===== config.mk =====
export PLATFORM = asap7
export DESIGN_NAME = quadratic_root_solver_flat
export DESIGN_NICKNAME = d
export VERILOG_FILES = /design/src/rtl/quadratic_root_solver_if.sv /design/src/rtl/quadratic_root_solver.sv /design/src/flat_wrapper.sv
export SDC_FILE = /design/constraint.sdc
export NUM_CORES = 1
export LEC_CHECK = 0
export BUFFER_PORTS_ARGS = -buffer_cell BUFx2_ASAP7_75t_R
export CAP_MARGIN = 20
export CORE_MARGIN = 1
export CORE_UTILIZATION = 51
export CORNER = TC
export CTS_BUF_LIST = BUFx4_ASAP7_75t_R
export DETAILED_ROUTE_END_ITERATION = 16
export HOLD_SLACK_MARGIN = 12.0
export PLACE_DENSITY = 0.8
export SLEW_MARGIN = 10
export SYNTH_ARGS = -nofsm -noshare
export SYNTH_HDL_FRONTEND = slang
export SYNTH_SLANG_ARGS = --single-unit

===== constraint.sdc =====
# times in ps, capacitances in fF
create_clock -name clk -period 1063 [get_ports clk]
set_input_delay 159.45 -clock clk [delete_from_list [all_inputs] [get_ports clk]]
set_output_delay 159.45 -clock clk [all_outputs]
set_load 2 [all_outputs]

===== src/rtl/quadratic_root_solver_if.sv =====
// Request/response bundle for the quadratic root solver: the operand
// request (enable, start, coefficients, target) and the result
// (busy, done, found, exact, x_out).
interface quadratic_root_solver_if #(
  parameter int DW = 8,
  parameter int YW = 3*DW
);
  logic          enable;
  logic          start;
  logic [DW-1:0] in_a;
  logic [DW-1:0] in_b;
  logic [DW-1:0] in_c;
  logic [YW-1:0] in_y;
  logic          busy;
  logic          done;
  logic          found;
  logic          exact;
  logic [DW-1:0] x_out;

  modport master (
    output enable, start, in_a, in_b, in_c, in_y,
    input  busy, done, found, exact, x_out
  );

  modport slave (
    input  enable, start, in_a, in_b, in_c, in_y,
    output busy, done, found, exact, x_out
  );
endinterface


===== src/rtl/quadratic_root_solver.sv =====
// Floor root of a*x^2 + b*x + c <= y by MSB-first binary search.
// Each trial bit takes two cycles through a Horner evaluator:
// EVAL1 registers R = a*t + b, and EVAL2 forms P = R*t + c and compares it with y.
// YW is wide enough for the largest P, so the comparison never wraps.
module quadratic_root_solver #(
  parameter int DW = 8,
  parameter int YW = 3*DW
) (
  input  logic                   clk,
  input  logic                   reset,
  quadratic_root_solver_if.slave bus
);
  localparam int BW = (DW > 1) ? $clog2(DW) : 1;
  localparam int RW = 2*DW + 1;

  typedef enum logic [1:0] {IDLE, CHECK, EVAL1, EVAL2} state_t;

  state_t        state_q, state_d;
  logic [DW-1:0] a_q, b_q, c_q;
  logic [YW-1:0] y_q;
  logic [DW-1:0] x_acc;
  logic          exact_acc;
  logic [BW-1:0] bit_q;
  logic [RW-1:0] r_q;
  logic          busy_q, done_q, found_q, exact_q;
  logic [DW-1:0] x_q;

  logic [DW-1:0] t;
  logic [RW-1:0] r_nxt;
  logic [YW-1:0] p_nxt;
  logic          p_le, p_eq, c_gt_y, last;

  // Trial value and the Horner stages, all computed at full width
  always_comb begin
    t      = x_acc | (DW'(1) << bit_q);
    r_nxt  = RW'(a_q) * RW'(t) + RW'(b_q);
    p_nxt  = YW'(r_q) * YW'(t) + YW'(c_q);
    p_le   = (p_nxt <= y_q);
    p_eq   = (p_nxt == y_q);
    c_gt_y = (YW'(c_q) > y_q);
    last   = (bit_q == '0);
  end

  // Next-state logic
  always_comb begin
    state_d = state_q;
    case (state_q)
      IDLE:    if (bus.start) state_d = CHECK;
      CHECK:   state_d = c_gt_y ? IDLE : EVAL1;
      EVAL1:   state_d = EVAL2;
      EVAL2:   state_d = last ? IDLE : EVAL1;
      default: state_d = IDLE;
    endcase
  end

  // State register; holds while enable is low
  always_ff @(posedge clk or negedge reset) begin
    if (!reset)          state_q <= IDLE;
    else if (bus.enable) state_q <= state_d;
  end

  // Operand latch, search accumulator and result registers
  always_ff @(posedge clk or negedge reset) begin
    if (!reset) begin
      a_q       <= '0;
      b_q       <= '0;
      c_q       <= '0;
      y_q       <= '0;
      x_acc     <= '0;
      exact_acc <= 1'b0;
      bit_q     <= '0;
      r_q       <= '0;
      busy_q    <= 1'b0;
      done_q    <= 1'b0;
      found_q   <= 1'b0;
      exact_q   <= 1'b0;
      x_q       <= '0;
    end else if (bus.enable) begin
      done_q <= 1'b0;
      case (state_q)
        IDLE: if (bus.start) begin
          a_q    <= bus.in_a;
          b_q    <= bus.in_b;
          c_q    <= bus.in_c;
          y_q    <= bus.in_y;
          x_acc  <= '0;
          bit_q  <= BW'(DW-1);
          busy_q <= 1'b1;
        end
        CHECK: begin
          if (c_gt_y) begin
            // Even x=0 overshoots: no root
            found_q <= 1'b0;
            x_q     <= '0;
            exact_q <= 1'b0;
            done_q  <= 1'b1;
            busy_q  <= 1'b0;
          end else begin
            exact_acc <= (YW'(c_q) == y_q);
          end
        end
        EVAL1: r_q <= r_nxt;
        EVAL2: begin
          if (p_le) begin
            x_acc     <= t;
            exact_acc <= p_eq;
          end
          if (last) begin
            x_q     <= p_le ? t : x_acc;
            exact_q <= p_le ? p_eq : exact_acc;
            found_q <= 1'b1;
            done_q  <= 1'b1;
            busy_q  <= 1'b0;
          end else begin
            bit_q <= bit_q - BW'(1);
          end
        end
        default: ;
      endcase
    end
  end

  assign bus.busy  = busy_q;
  assign bus.done  = done_q;
  assign bus.found = found_q;
  assign bus.exact = exact_q;
  assign bus.x_out = x_q;
endmodule


===== src/flat_wrapper.sv =====
// flat-port wrapper written by rule: the top's interface ports become plain ports
module quadratic_root_solver_flat 
#(
  parameter int DW = 8,
  parameter int YW = 3*DW
)
  (clk, reset, bus_enable, bus_start, bus_in_a, bus_in_b, bus_in_c, bus_in_y, bus_busy, bus_done, bus_found, bus_exact, bus_x_out);
  quadratic_root_solver_if #(.DW(DW), .YW(YW)) bus_i ();
  input  logic clk;
  input  logic reset;
  input wire logic [$bits(bus_i.enable)-1:0] bus_enable;
  input wire logic [$bits(bus_i.start)-1:0] bus_start;
  input wire logic [$bits(bus_i.in_a)-1:0] bus_in_a;
  input wire logic [$bits(bus_i.in_b)-1:0] bus_in_b;
  input wire logic [$bits(bus_i.in_c)-1:0] bus_in_c;
  input wire logic [$bits(bus_i.in_y)-1:0] bus_in_y;
  output wire logic [$bits(bus_i.busy)-1:0] bus_busy;
  output wire logic [$bits(bus_i.done)-1:0] bus_done;
  output wire logic [$bits(bus_i.found)-1:0] bus_found;
  output wire logic [$bits(bus_i.exact)-1:0] bus_exact;
  output wire logic [$bits(bus_i.x_out)-1:0] bus_x_out;
  assign bus_i.enable = bus_enable;
  assign bus_i.start = bus_start;
  assign bus_i.in_a = bus_in_a;
  assign bus_i.in_b = bus_in_b;
  assign bus_i.in_c = bus_in_c;
  assign bus_i.in_y = bus_in_y;
  assign bus_busy = bus_i.busy;
  assign bus_done = bus_i.done;
  assign bus_found = bus_i.found;
  assign bus_exact = bus_i.exact;
  assign bus_x_out = bus_i.x_out;
  quadratic_root_solver #(.DW(DW), .YW(YW)) u_core (.clk(clk), .reset(reset), .bus(bus_i));
endmodule

==> results of run 1 <==
-- cells by family after synthesis --
family | after synthesis | synth area share, %
AOI/OAI and AO/OA | 263 | 16.70
xor gates and xnor gates | 128 | 11.99
adders and majority gates | 174 | 18.78
buffers and inverters | 325 | 9.640
DFF | 90 | 19.70
other | 1 | 0.02526
and+or+nand+nor | 441 | 23.16
-- worst min-delay path: stages (launching register included) --
cell	delay, ps
DFFASRHQNx1	56
INVx1	11
OA21x2	24
-- per-stage QoR --
stage	TNS (ps)	setup slack, ps
6_report	0	37.10
3_3_place_gp	0	57.83
3_5_place_dp	0	33.56
4_1_cts	0	28.99
2_1_floorplan	0	74.45
5_1_grt	-1.569	-1.569
-- layout make-up --
type,count,area [um^2]
Timing Repair Buffer,86,6.678
Inverter,249,10.95
Multi-Input combinational cell,1006,122.3
Tap cell,134,3.907
Clock buffer,9,0.9185
Clock inverter,7,1.064
Tie cell,90,3.937
Fill cell,1672,148.2
Sequential cell,90,34.12
-- per-layer routing --
layer  vias up  global-route usage, %  wire length (um)
M7           -                      0                 0
M6           0                      0                 1
M5           2                  1.525                63
M4          71                  2.217               370
M3         782                  21.67              1749
M2        6788                  22.86              1120
M1        4293                      -                 -
-- sequential cells by signal, summed over array words and instances, names as in the netlist --
signal / cells
u_core.a_q: 8
u_core.b_q: 8
u_core.bit_q: 3
u_core.bus.busy: 1
u_core.bus.done: 1
u_core.bus.exact: 1
u_core.bus.found: 1
u_core.bus.x_out: 8
u_core.c_q: 8
u_core.exact_acc: 1
u_core.r_q: 16
u_core.state_q: 2
u_core.x_acc: 8
u_core.y_q: 24
-- cells in the final DEF, fill, tap and decap left out, types with 5 or more instances in the layout --
cell,n
OA22x2,9
DFFASRHQNx1,90
AND2x2,57
XNOR2x2,77
OR2x2,53
OAI21x1,29
OA21x2,45
XNOR2x1,13
TIEHIx1,90
OR3x1,28
OR4x1,12
AND4x1,12
AO21x1,113
NAND2x1,34
BUFx4,9
NOR2x1,205
OA31x2,6
BUFx2,62
MAJx2,41
BUFx3,23
AND3x1,26
FAx1,133
OA211x2,20
AO22x1,5
AOI21x1,14
INVx1,246
XOR2x2,35
-- worst min path at each step --
stage	slack, ps	to
after global routing	72	u_core.bus.x_out[1]
after floorplan	71	u_core.bus.x_out[0]
final	72	u_core.bus.x_out[1]
after global placement	72	u_core.bus.done
after detailed placement	73	u_core.bus.x_out[5]
after CTS	71	u_core.bus.x_out[5]
==> impl_results.md, run 1 <==
* Number of max-cap violations at 0
* Worst hold stages at 2
* Post-Synthesis Cells at 1422
* Critical path startpoint: u_core.bit_q[1]
* Clk root buf: BUFx4
* Dpl hpwl at 2667 um
* Number of global-route vias before repair at 11340
* Final Cycle Share at 96.51%
* Hold_sp: u_core.bus.x_out[1]
* Routability cong. at 0.5942
* Placed cells at 1646
* Post-route minimum period at 1026 ps
* WS Path Type: register to register
* Worst setup SP type: register
* Die H at 20.43 um
* Via/cell ratio at 7.143
* Flop2flop setup slack at 37 ps
* Die area at 417.3 um^2
* P&R area growth vs syn at 6.188%
* Io pins at 64
* Cell Area, Synth at 173.2 um^2
* CP bufs+invs at 6
* Overflow after GRT at 0
* Yosys cell types at 51
* Hold slack at 71.65 ps
* Family with the most delay on the worst path: simple AND/OR/NAND/NOR gates
* Synth Flop Type: DFFASRHQNx1
* # nets final at 1717
* Fraction of registers with async set/reset at 100.0%
* Initial Util at 52.14%
* Dominant cells by area after synthesis: DFFASRHQNx1 (20%), FAx1 (16%), NOR2x1 (10%), XNOR2x2 (7.1%), INVx1 (6.2%)
* Reg clk slew, reported paths at 31 ps
* Register area share after synthesis at 19.70%
* First-pass GRT wire length at 5453 um
* Site row count at 67
* Avg Inst Size Synth at 0.1218 um^2
* Most frequent cell after synthesis: INVx1
* WL per Instance at 1.978 um
* Hold buffer count at cts at 0
* GRT Overall Usage at 9.965%
* Finished Cell Area at 183.9 um^2
* Post-Place Cell Area at 181.1 um^2
* Crit. path cell count at 24
* Yosys reg bits at 90
* Worst skew pair latency at 71 ps
* Leading cell types by count after synthesis: INVx1 (246), NOR2x1 (205), FAx1 (133)
* Core Footprint at 332.1 um^2
* # setup viols final at 0
* Worst rel slew slack at 38.92%
* Diode count at 0
* Cell taking the most area after synthesis: DFFASRHQNx1
* Required @ worst endpoint at 1128 ps
* Detailed Route WL at 3305 um
* Pin count of the biggest net entering global routing at 81
* Yosys top cell area share at 19.70%
* Clk buf depth at 2
* Number of hold violations in the final report at 0
* Reg2reg start: u_core.bit_q[1]
* Core Util, Final at 55.37%
* Max Clk Rate at 974.8 MHz
* End of the worst register-to-register path: u_core.x_acc[0]
* CTS tree: built
* H-Tree Depth at 3
* Post-CTS resize count at 0
* CTS Sinks at 90
* Routed vias at 11940
* Share of layout cells above drive strength 1 at 29.99%
* Final non-filler cell total at 1671
* Status: finished, final reports clean
* DRT antenna net count at 0
* First drt pass iteration count at 4
* Slew @ Worst Pin at 195.5 ps
* Cell count of the worst reg-to-reg path at 24
* Setup bufs post-CTS at 0
* Warnings from Yosys at 1
* PortBufs at 63
* Layout Skew at 7.019 ps
* CP Max Fanout at 10
* Critical path endpoint category: register
* DRT iter0 DRCs at 305
* Number of remaining DRC errors at 0
* Crit path cell chain: INVx2, OR3x1, AND2x2, BUFx3, NOR2x1, FAx1, INVx1, FAx1, INVx1, FAx1, INVx1, FAx1, XOR2x2, AND5x1, INVx1, OA21x2, OR4x1, OA211x2, XNOR2x1, AND2x2, OR5x1, OR4x1, AO31x2, AO32x2
* Slew Viols, Final at 0
* Critical path endpoint: u_core.x_acc[0]
* Largest stage delay on the critical path at 108 ps
* Cts bufs inserted at 9
* CP Data Arrival Time at 1091 ps
* Max stage delay cell, worst path: FAx1
* Worst Hold Class: register to register
* Die X-Extent at 20.43 um
Power of run 1 is left out: the tool's default activity adds up to more than one toggle a clock period on the data nets, which glitch-free logic cannot reach.
==> run 2, diff against run 1 <==
--- a/config.mk
+++ b/config.mk
@@ -5,7 +5,7 @@
 export SDC_FILE = /design/constraint.sdc
 export NUM_CORES = 1
 export LEC_CHECK = 0
-export BUFFER_PORTS_ARGS = -buffer_cell BUFx2_ASAP7_75t_R
+export BUFFER_PORTS_ARGS = -buffer_cell BUFx4_ASAP7_75t_R
 export CAP_MARGIN = 20
 export CORE_MARGIN = 1
 export CORE_UTILIZATION = 51
==> impl_results.md, run 2 (synthesized netlist as in run 1, its figures left out) <==
* Required @ worst endpoint at 1130 ps (+2 ps)
* Routed vias at 11840 (-0.79%)
* Detailed Route WL at 3363 um (+1.8%)
* Worst Hold Class: register to register
* RSZ-0062 raised after global routing: false
* Worst setup SP type: register
* GRT Overall Usage at 10.18% (+0.21 points)
* Max reg flops at 24 (unchanged)
* CP dominant cell by count: FAx1
* # setup viols final at 0 (unchanged)
* Layout Skew at 6.668 ps (-0.3517 ps)
* CP Data Arrival Time at 1087 ps (-3 ps)
* CTS Sinks at 90 (unchanged)
* Commonest non-fill, non-tap cell in the layout: INVx1
* DRT iter0 DRCs at 228 (-25%)
* WS Path Type: register to register
* Number of hold violations in the final report at 0 (unchanged)
* Flip-flop and latch area at 34.12 um^2 (unchanged)
* Pin count of the biggest net entering global routing at 81 (unchanged)
* Setup tns final at 0 ps (unchanged)
* CP Max Fanout at 14 (+4)
* Fillers at 1660 (-0.72%)
* Routability cong. at 0.5976 (+0.57%)
* Number of global-route vias before repair at 11420 (+0.72%)
* PortBufs at 63 (unchanged)
* M4 Use GR at 2.397% (+0.18 points)
* CTS tree: built
* Max Clk Rate at 980.1 MHz (+0.54%)
* Io pins at 64 (unchanged)
* Core Util, Final at 55.86% (+0.49 points)
* WL per Instance at 2.014 um (+1.8%)
* Cts bufs inserted at 9 (unchanged)
* GRT Max-Usage Layer: M2
* First drt pass iteration count at 4 (unchanged)
* Dpl hpwl at 2683 um (+0.60%)
* Die X-Extent at 20.43 um (unchanged)
* Core Footprint at 332.1 um^2 (unchanged)
* Share of layout cells above drive strength 1 at 29.95% (-0.046 points)
* M2 Usage GRT at 22.91% (+0.047 points)
* Family with the most delay on the worst path: simple AND/OR/NAND/NOR gates
* Overflow after GRT at 0 (unchanged)
* Final Cycle Share at 95.99% (-0.52 points)
* Number of remaining DRC errors at 0 (unchanged)
* Clk buf depth at 2 (unchanged)
* Number of max-cap violations at 0 (unchanged)
* Diode count at 0 (unchanged)
* H-Tree Depth at 3 (unchanged)
* Crit path cell chain: NAND2x1, OA21x2, BUFx3, NOR2x1, FAx1, INVx1, FAx1, INVx1, FAx1, INVx1, FAx1, XNOR2x1, OR3x1, OA31x2, OA21x2, OR4x1, OA211x2, XNOR2x1, AND2x2, OR5x1, OR4x1, AO31x2, AO32x2
* Site row count at 67 (unchanged)
* M3 GRT Util at 22.51% (+0.84 points)
* Worst skew pair latency at 72 ps (about the same)
* Hold buffer count at cts at 0 (unchanged)
* Multi-input logic area at 122.3 um^2 (unchanged)
* Setup bufs post-CTS at 0 (unchanged)
* Critical path endpoint category: register
* Slew @ Worst Pin at 203.1 ps (+7.613 ps)
* Post-CTS resize count at 0 (unchanged)
* Status: finished, final reports clean
* Initial Util at 52.14% (unchanged)
* Die area at 417.3 um^2 (unchanged)
* Worst rel slew slack at 36.54% (-2.4 points)
* Register bank with the most flops: u_core.y_q
* CP bufs+invs at 4 (-2)
* Largest stage delay on the critical path at 99 ps (-9 ps)
* # nets final at 1716 (-0.058%)
* Reg clk slew, reported paths at 33 ps (about the same)
* Top flop regs: u_core.y_q: 24 flops, u_core.r_q: 16 flops
* Post-route minimum period at 1020 ps (-5.546 ps)
* DRT antenna net count at 0 (unchanged)
* P&R area growth vs syn at 7.123%
* Max stage delay cell, worst path: DFFASRHQNx1
* Slew Viols, Final at 0 (unchanged)
* Via/cell ratio at 7.091 (-0.73%)
* Die H at 20.43 um (unchanged)
* Commonest cells after routing, fill and taps aside: INVx1 (246), NOR2x1 (205), FAx1 (133)
* Clk root buf: BUFx4
* First-pass GRT wire length at 5562 um (+2.0%)
## run 2: final cells by class
cell class	instances	share of cell area [%]
clock buffer	11	0.6052
clock inverter	5	0.3694
inverter	249	5.902
multi-input combinational	1006	65.94
sequential	90	18.39
tap	134	2.106
tie	90	2.122
timing repair buffer	85	4.566
## run 2: per-layer routing
metal / vias up / wire, um / share of wire (%)
M7: - / 0 / 0
M6: 0 / 0 / 0
M5: 0 / 52 / 1.5
M4: 53 / 367 / 11
M3: 748 / 1804 / 54
M2: 6749 / 1139 / 34
M1: 4292 / - / -
## run 2: final timing paths
kind | depth (start not counted) | slack, ps | to | start
worst max-delay path | 23 | 43 | u_core.x_acc[0] | u_core.bit_q[0]
worst min-delay path | 2 | 71 | u_core.bus.x_out[2] | u_core.bus.x_out[2]
worst max register to register | 23 | 43 | u_core.x_acc[0] | u_core.bit_q[0]
worst min register to register | 2 | 71 | u_core.bus.x_out[2] | u_core.bus.x_out[2]
max in group asynchronous | 2 | 824 | u_core.a_q[6] | reset
min in group asynchronous | 1 | 98 | u_core.exact_acc | reset
## run 2: per-stage QoR
step	area, um^2	hold WS, ps	worst slack [ps]	std cells
after detailed placement	183.0	72.39	37.86	1646
final	185.5	70.72	42.65	1670
after floorplan	177.1	71.45	74.45	1511
after CTS	184.8	71.40	35.77	1662
after global placement	183.0	72.57	64.12	1646
after global routing	185.5	72.45	0.2192	1670
## run 2: tightest hold or removal path, stage by stage, from the launching register on
cell	delay (ps)
DFFASRHQNx1	57
INVx1	10
OA21x2	23
Power of run 2 is left out for the same reason.
==> run 3, diff against run 2 <==
--- a/config.mk
+++ b/config.mk
@@ -5,15 +5,15 @@
 export SDC_FILE = /design/constraint.sdc
 export NUM_CORES = 1
 export LEC_CHECK = 0
+export ABC_AREA = 1
 export BUFFER_PORTS_ARGS = -buffer_cell BUFx4_ASAP7_75t_R
-export CAP_MARGIN = 20
 export CORE_MARGIN = 1
 export CORE_UTILIZATION = 51
 export CORNER = TC
 export CTS_BUF_LIST = BUFx4_ASAP7_75t_R
 export DETAILED_ROUTE_END_ITERATION = 16
 export HOLD_SLACK_MARGIN = 12.0
-export PLACE_DENSITY = 0.8
+export PLACE_DENSITY_LB_ADDON = 0.2
 export SLEW_MARGIN = 10
 export SYNTH_ARGS = -nofsm -noshare
 export SYNTH_HDL_FRONTEND = slang
==> impl_results.md, run 3 <==
* Number of remaining DRC errors at 0 (unchanged)
* CTS tree: built
* Critical path endpoint category: register
* Worst Hold Class: register to register
* Leading cell types by count after synthesis: INVx1 (338), NOR2x1 (227), AND2x2 (140)
* Dominant cells by area after synthesis: DFFASRHQNx1 (19%), FAx1 (15%), NOR2x1 (11%), INVx1 (8.4%), XOR2x2 (7.5%)
* Cts bufs inserted at 9 (unchanged)
* P&R area growth vs syn at 7.436%
* DRT antenna net count at 0 (unchanged)
* Most frequent cell after synthesis: INVx1
* Clk buf depth at 2 (unchanged)
* Fin worst setup slack at 41.51 ps (-1.140 ps)
* Cell taking the most area after synthesis: DFFASRHQNx1
* Number of hold violations in the final report at 0 (unchanged)
* Wire length on M2 at 1231 um (+8.1%)
* Fraction of registers with async set/reset at 100.0% (unchanged)
* Register bank with the most flops: u_core.y_q
* CP Data Arrival Time at 1074 ps (-14 ps)
* Core Util, Final at 55.63% (-0.23 points)
* Cell Area, Synth at 176.1 um^2 (+1.7%)
* RSZ-0062 raised after global routing: false
* PortBufs at 63 (unchanged)
* Placed cells at 1787 (+8.6%)
* WL per Instance at 1.744 um (-13%)
* Final Cycle Share at 96.10% (+0.11 points)
* Die X-Extent at 20.58 um (+0.75%)
* WS Path Type: register to register
* Layout Skew at 6.517 ps (-0.1506 ps)
* Io pins at 64 (unchanged)
* Commonest non-fill, non-tap cell in the layout: INVx1
* Avg Inst Size Synth at 0.1141 um^2 (-6.3%)
* Die area at 423.5 um^2 (+1.5%)
* Commonest cells after routing, fill and taps aside: INVx1 (338), NOR2x1 (227), AND2x2 (140)
* Share of layout cells above drive strength 1 at 22.29% (-7.7 points)
* # setup viols final at 0 (unchanged)
* Worst rel slew slack at 33.39% (-3.1 points)
* Pre-CTS setup slack at 33.27 ps (-4.591 ps)
* Worst setup SP type: register
* Register area share after synthesis at 19.38% (-0.32 points)
* Max Clk Rate at 979.0 MHz (-0.11%)
* # nets final at 1849 (+7.8%)
* Via/cell ratio at 6.417 (-9.5%)
* Max stage delay cell, worst path: DFFASRHQNx1
* Core Footprint at 340.1 um^2 (+2.4%)
* Routed vias at 11580 (-2.2%)
* Final non-filler cell total at 1805 (+8.1%)
* Overflow after GRT at 0 (unchanged)
* CP dominant cell by count: NOR2x1
* Pin count of the biggest net entering global routing at 100 (+23%)
* Site row count at 68 (+1.5%)
* CTS Sinks at 90 (unchanged)
* Fillers at 1932 (+16%)
* Number of global-route vias before repair at 11230 (-1.6%)
* Slew Viols, Final at 0 (unchanged)
* First-pass GRT wire length at 5369 um (-3.5%)
* Slew @ Worst Pin at 213.1 ps (+10.07 ps)
* Warnings from Yosys at 1 (unchanged)
* Max reg flops at 24 (unchanged)
* Status: finished, final reports clean
* Post-route minimum period at 1021 ps (+1.140 ps)
* Post-CTS resize count at 0 (unchanged)
* First drt pass iteration count at 4 (unchanged)
* Clk root buf: BUFx4
* M4 wire len at 220 um (-40%)
* Top flop regs: u_core.y_q: 24 flops, u_core.r_q: 16 flops
* Synth Flop Type: DFFASRHQNx1
* Setup tns final at 0 ps (unchanged)
* Yosys reg bits at 90 (unchanged)
* Largest stage delay on the critical path at 93 ps (-6 ps)
* M3 routed WL at 1650 um (-8.5%)
* Routability cong. at 0.5588 (-6.5%)
* Yosys top cell area share at 19.38% (-0.32 points)
* Required @ worst endpoint at 1115 ps (-15 ps)
* GRT Overall Usage at 9.507% (-0.67 points)
* Hold buffer count at cts at 0 (unchanged)
* Worst skew pair latency at 72 ps (about the same)
* CP Max Fanout at 20 (+6)
* DRT iter0 DRCs at 217 (-4.8%)
* Yosys cell types at 42 (-18%)
* Post-Synthesis Cells at 1543 (+8.5%)
* Initial Util at 51.77% (-0.37 points)
* Number of max-cap violations at 0 (unchanged)
* Detailed Route WL at 3148 um (-6.4%)
* Dpl hpwl at 2678 um (-0.17%)
* Diode count at 0 (unchanged)
* H-Tree Depth at 3 (unchanged)
* Die H at 20.58 um (+0.75%)
* Reg clk slew, reported paths at 32 ps (about the same)
run 3: changes by cell type in the layout (fill, tap and decap cells not counted), sizes merged, moves of 21 or more:
cell / delta
OAI21: +22
AND2: +82
NAND2: +52
OR2: -49
AO21: +21
MAJ: -39
NOR2: +25
INV: +97
AOI21: +59
XNOR2: -71
XOR2: +44
OA21: -30
run 3: area by class of cell:
| type | count | area, um^2 | area share, % |
|---|---|---|---|
| sequential | 90 | 34.12 | 18.04 |
| timing repair buffer | 76 | 7.684 | 4.062 |
| tap | 136 | 3.966 | 2.096 |
| multi-input combinational | 1053 | 122.4 | 64.68 |
| clock buffer | 9 | 0.9185 | 0.4856 |
| inverter | 344 | 15.24 | 8.055 |
| clock inverter | 7 | 0.9477 | 0.5010 |
| tie | 90 | 3.937 | 2.081 |
run 3: critical path, delay by kind of cell, from the launching register on:
kind / cells / cell delay [ps]
AOI/OAI and AO/OA: 10 / 279
xor gates and xnor gates: 1 / 41
adders and majority gates: 3 / 151
buffers and inverters: 5 / 92
DFF: 1 / 93
and+or+nand+nor: 12 / 330
run 3: cell families after synthesis:
group	Yosys count	synth area share [%]
flops	90	19.38
compound gates	296	17.64
other cells	1	0.02484
fa+ha+maj	135	15.57
buf+inv	399	11.10
simple gates	521	27.09
xor+xnor	101	9.200
run 3: metrics by stage:
stage	instance area (um^2)	hold WS [ps]
global route	189.2	70.13
CTS	188.9	67.53
global placement	187.1	68.86
detailed placement	187.1	68.47
floorplan	180.0	72.59
finish	189.2	67.67
run 3: final timing paths:
path | startpoint | to | slack, ps | cells past startpoint
min in group asynchronous | reset | u_core.r_q[15] | 96 | 1
min reg2reg | u_core.bus.busy | u_core.bus.busy | 68 | 2
max in group asynchronous | reset | u_core.y_q[7] | 836 | 2
max | u_core.bit_q[2] | u_core.x_acc[6] | 42 | 31
max reg2reg | u_core.bit_q[2] | u_core.x_acc[6] | 42 | 31
min | u_core.bus.busy | u_core.bus.busy | 68 | 2
run 3: routing by layer:
layer | part of all wire [%] | global-route usage, %
M4 | 7.0 | 2.040
M6 | 0 | 0
M5 | 1.4 | 1.272
M2 | 39 | 22.40
M3 | 52 | 20.31
M7 | 0 | 0
run 3: timing repair:
action                                  4_1_cts  5_1_grt
hold endpoints to repair                      0        0
setup buffers                                 0        2
endpoints found under the setup margin        0       16
Power of run 3 is left out for the same reason.
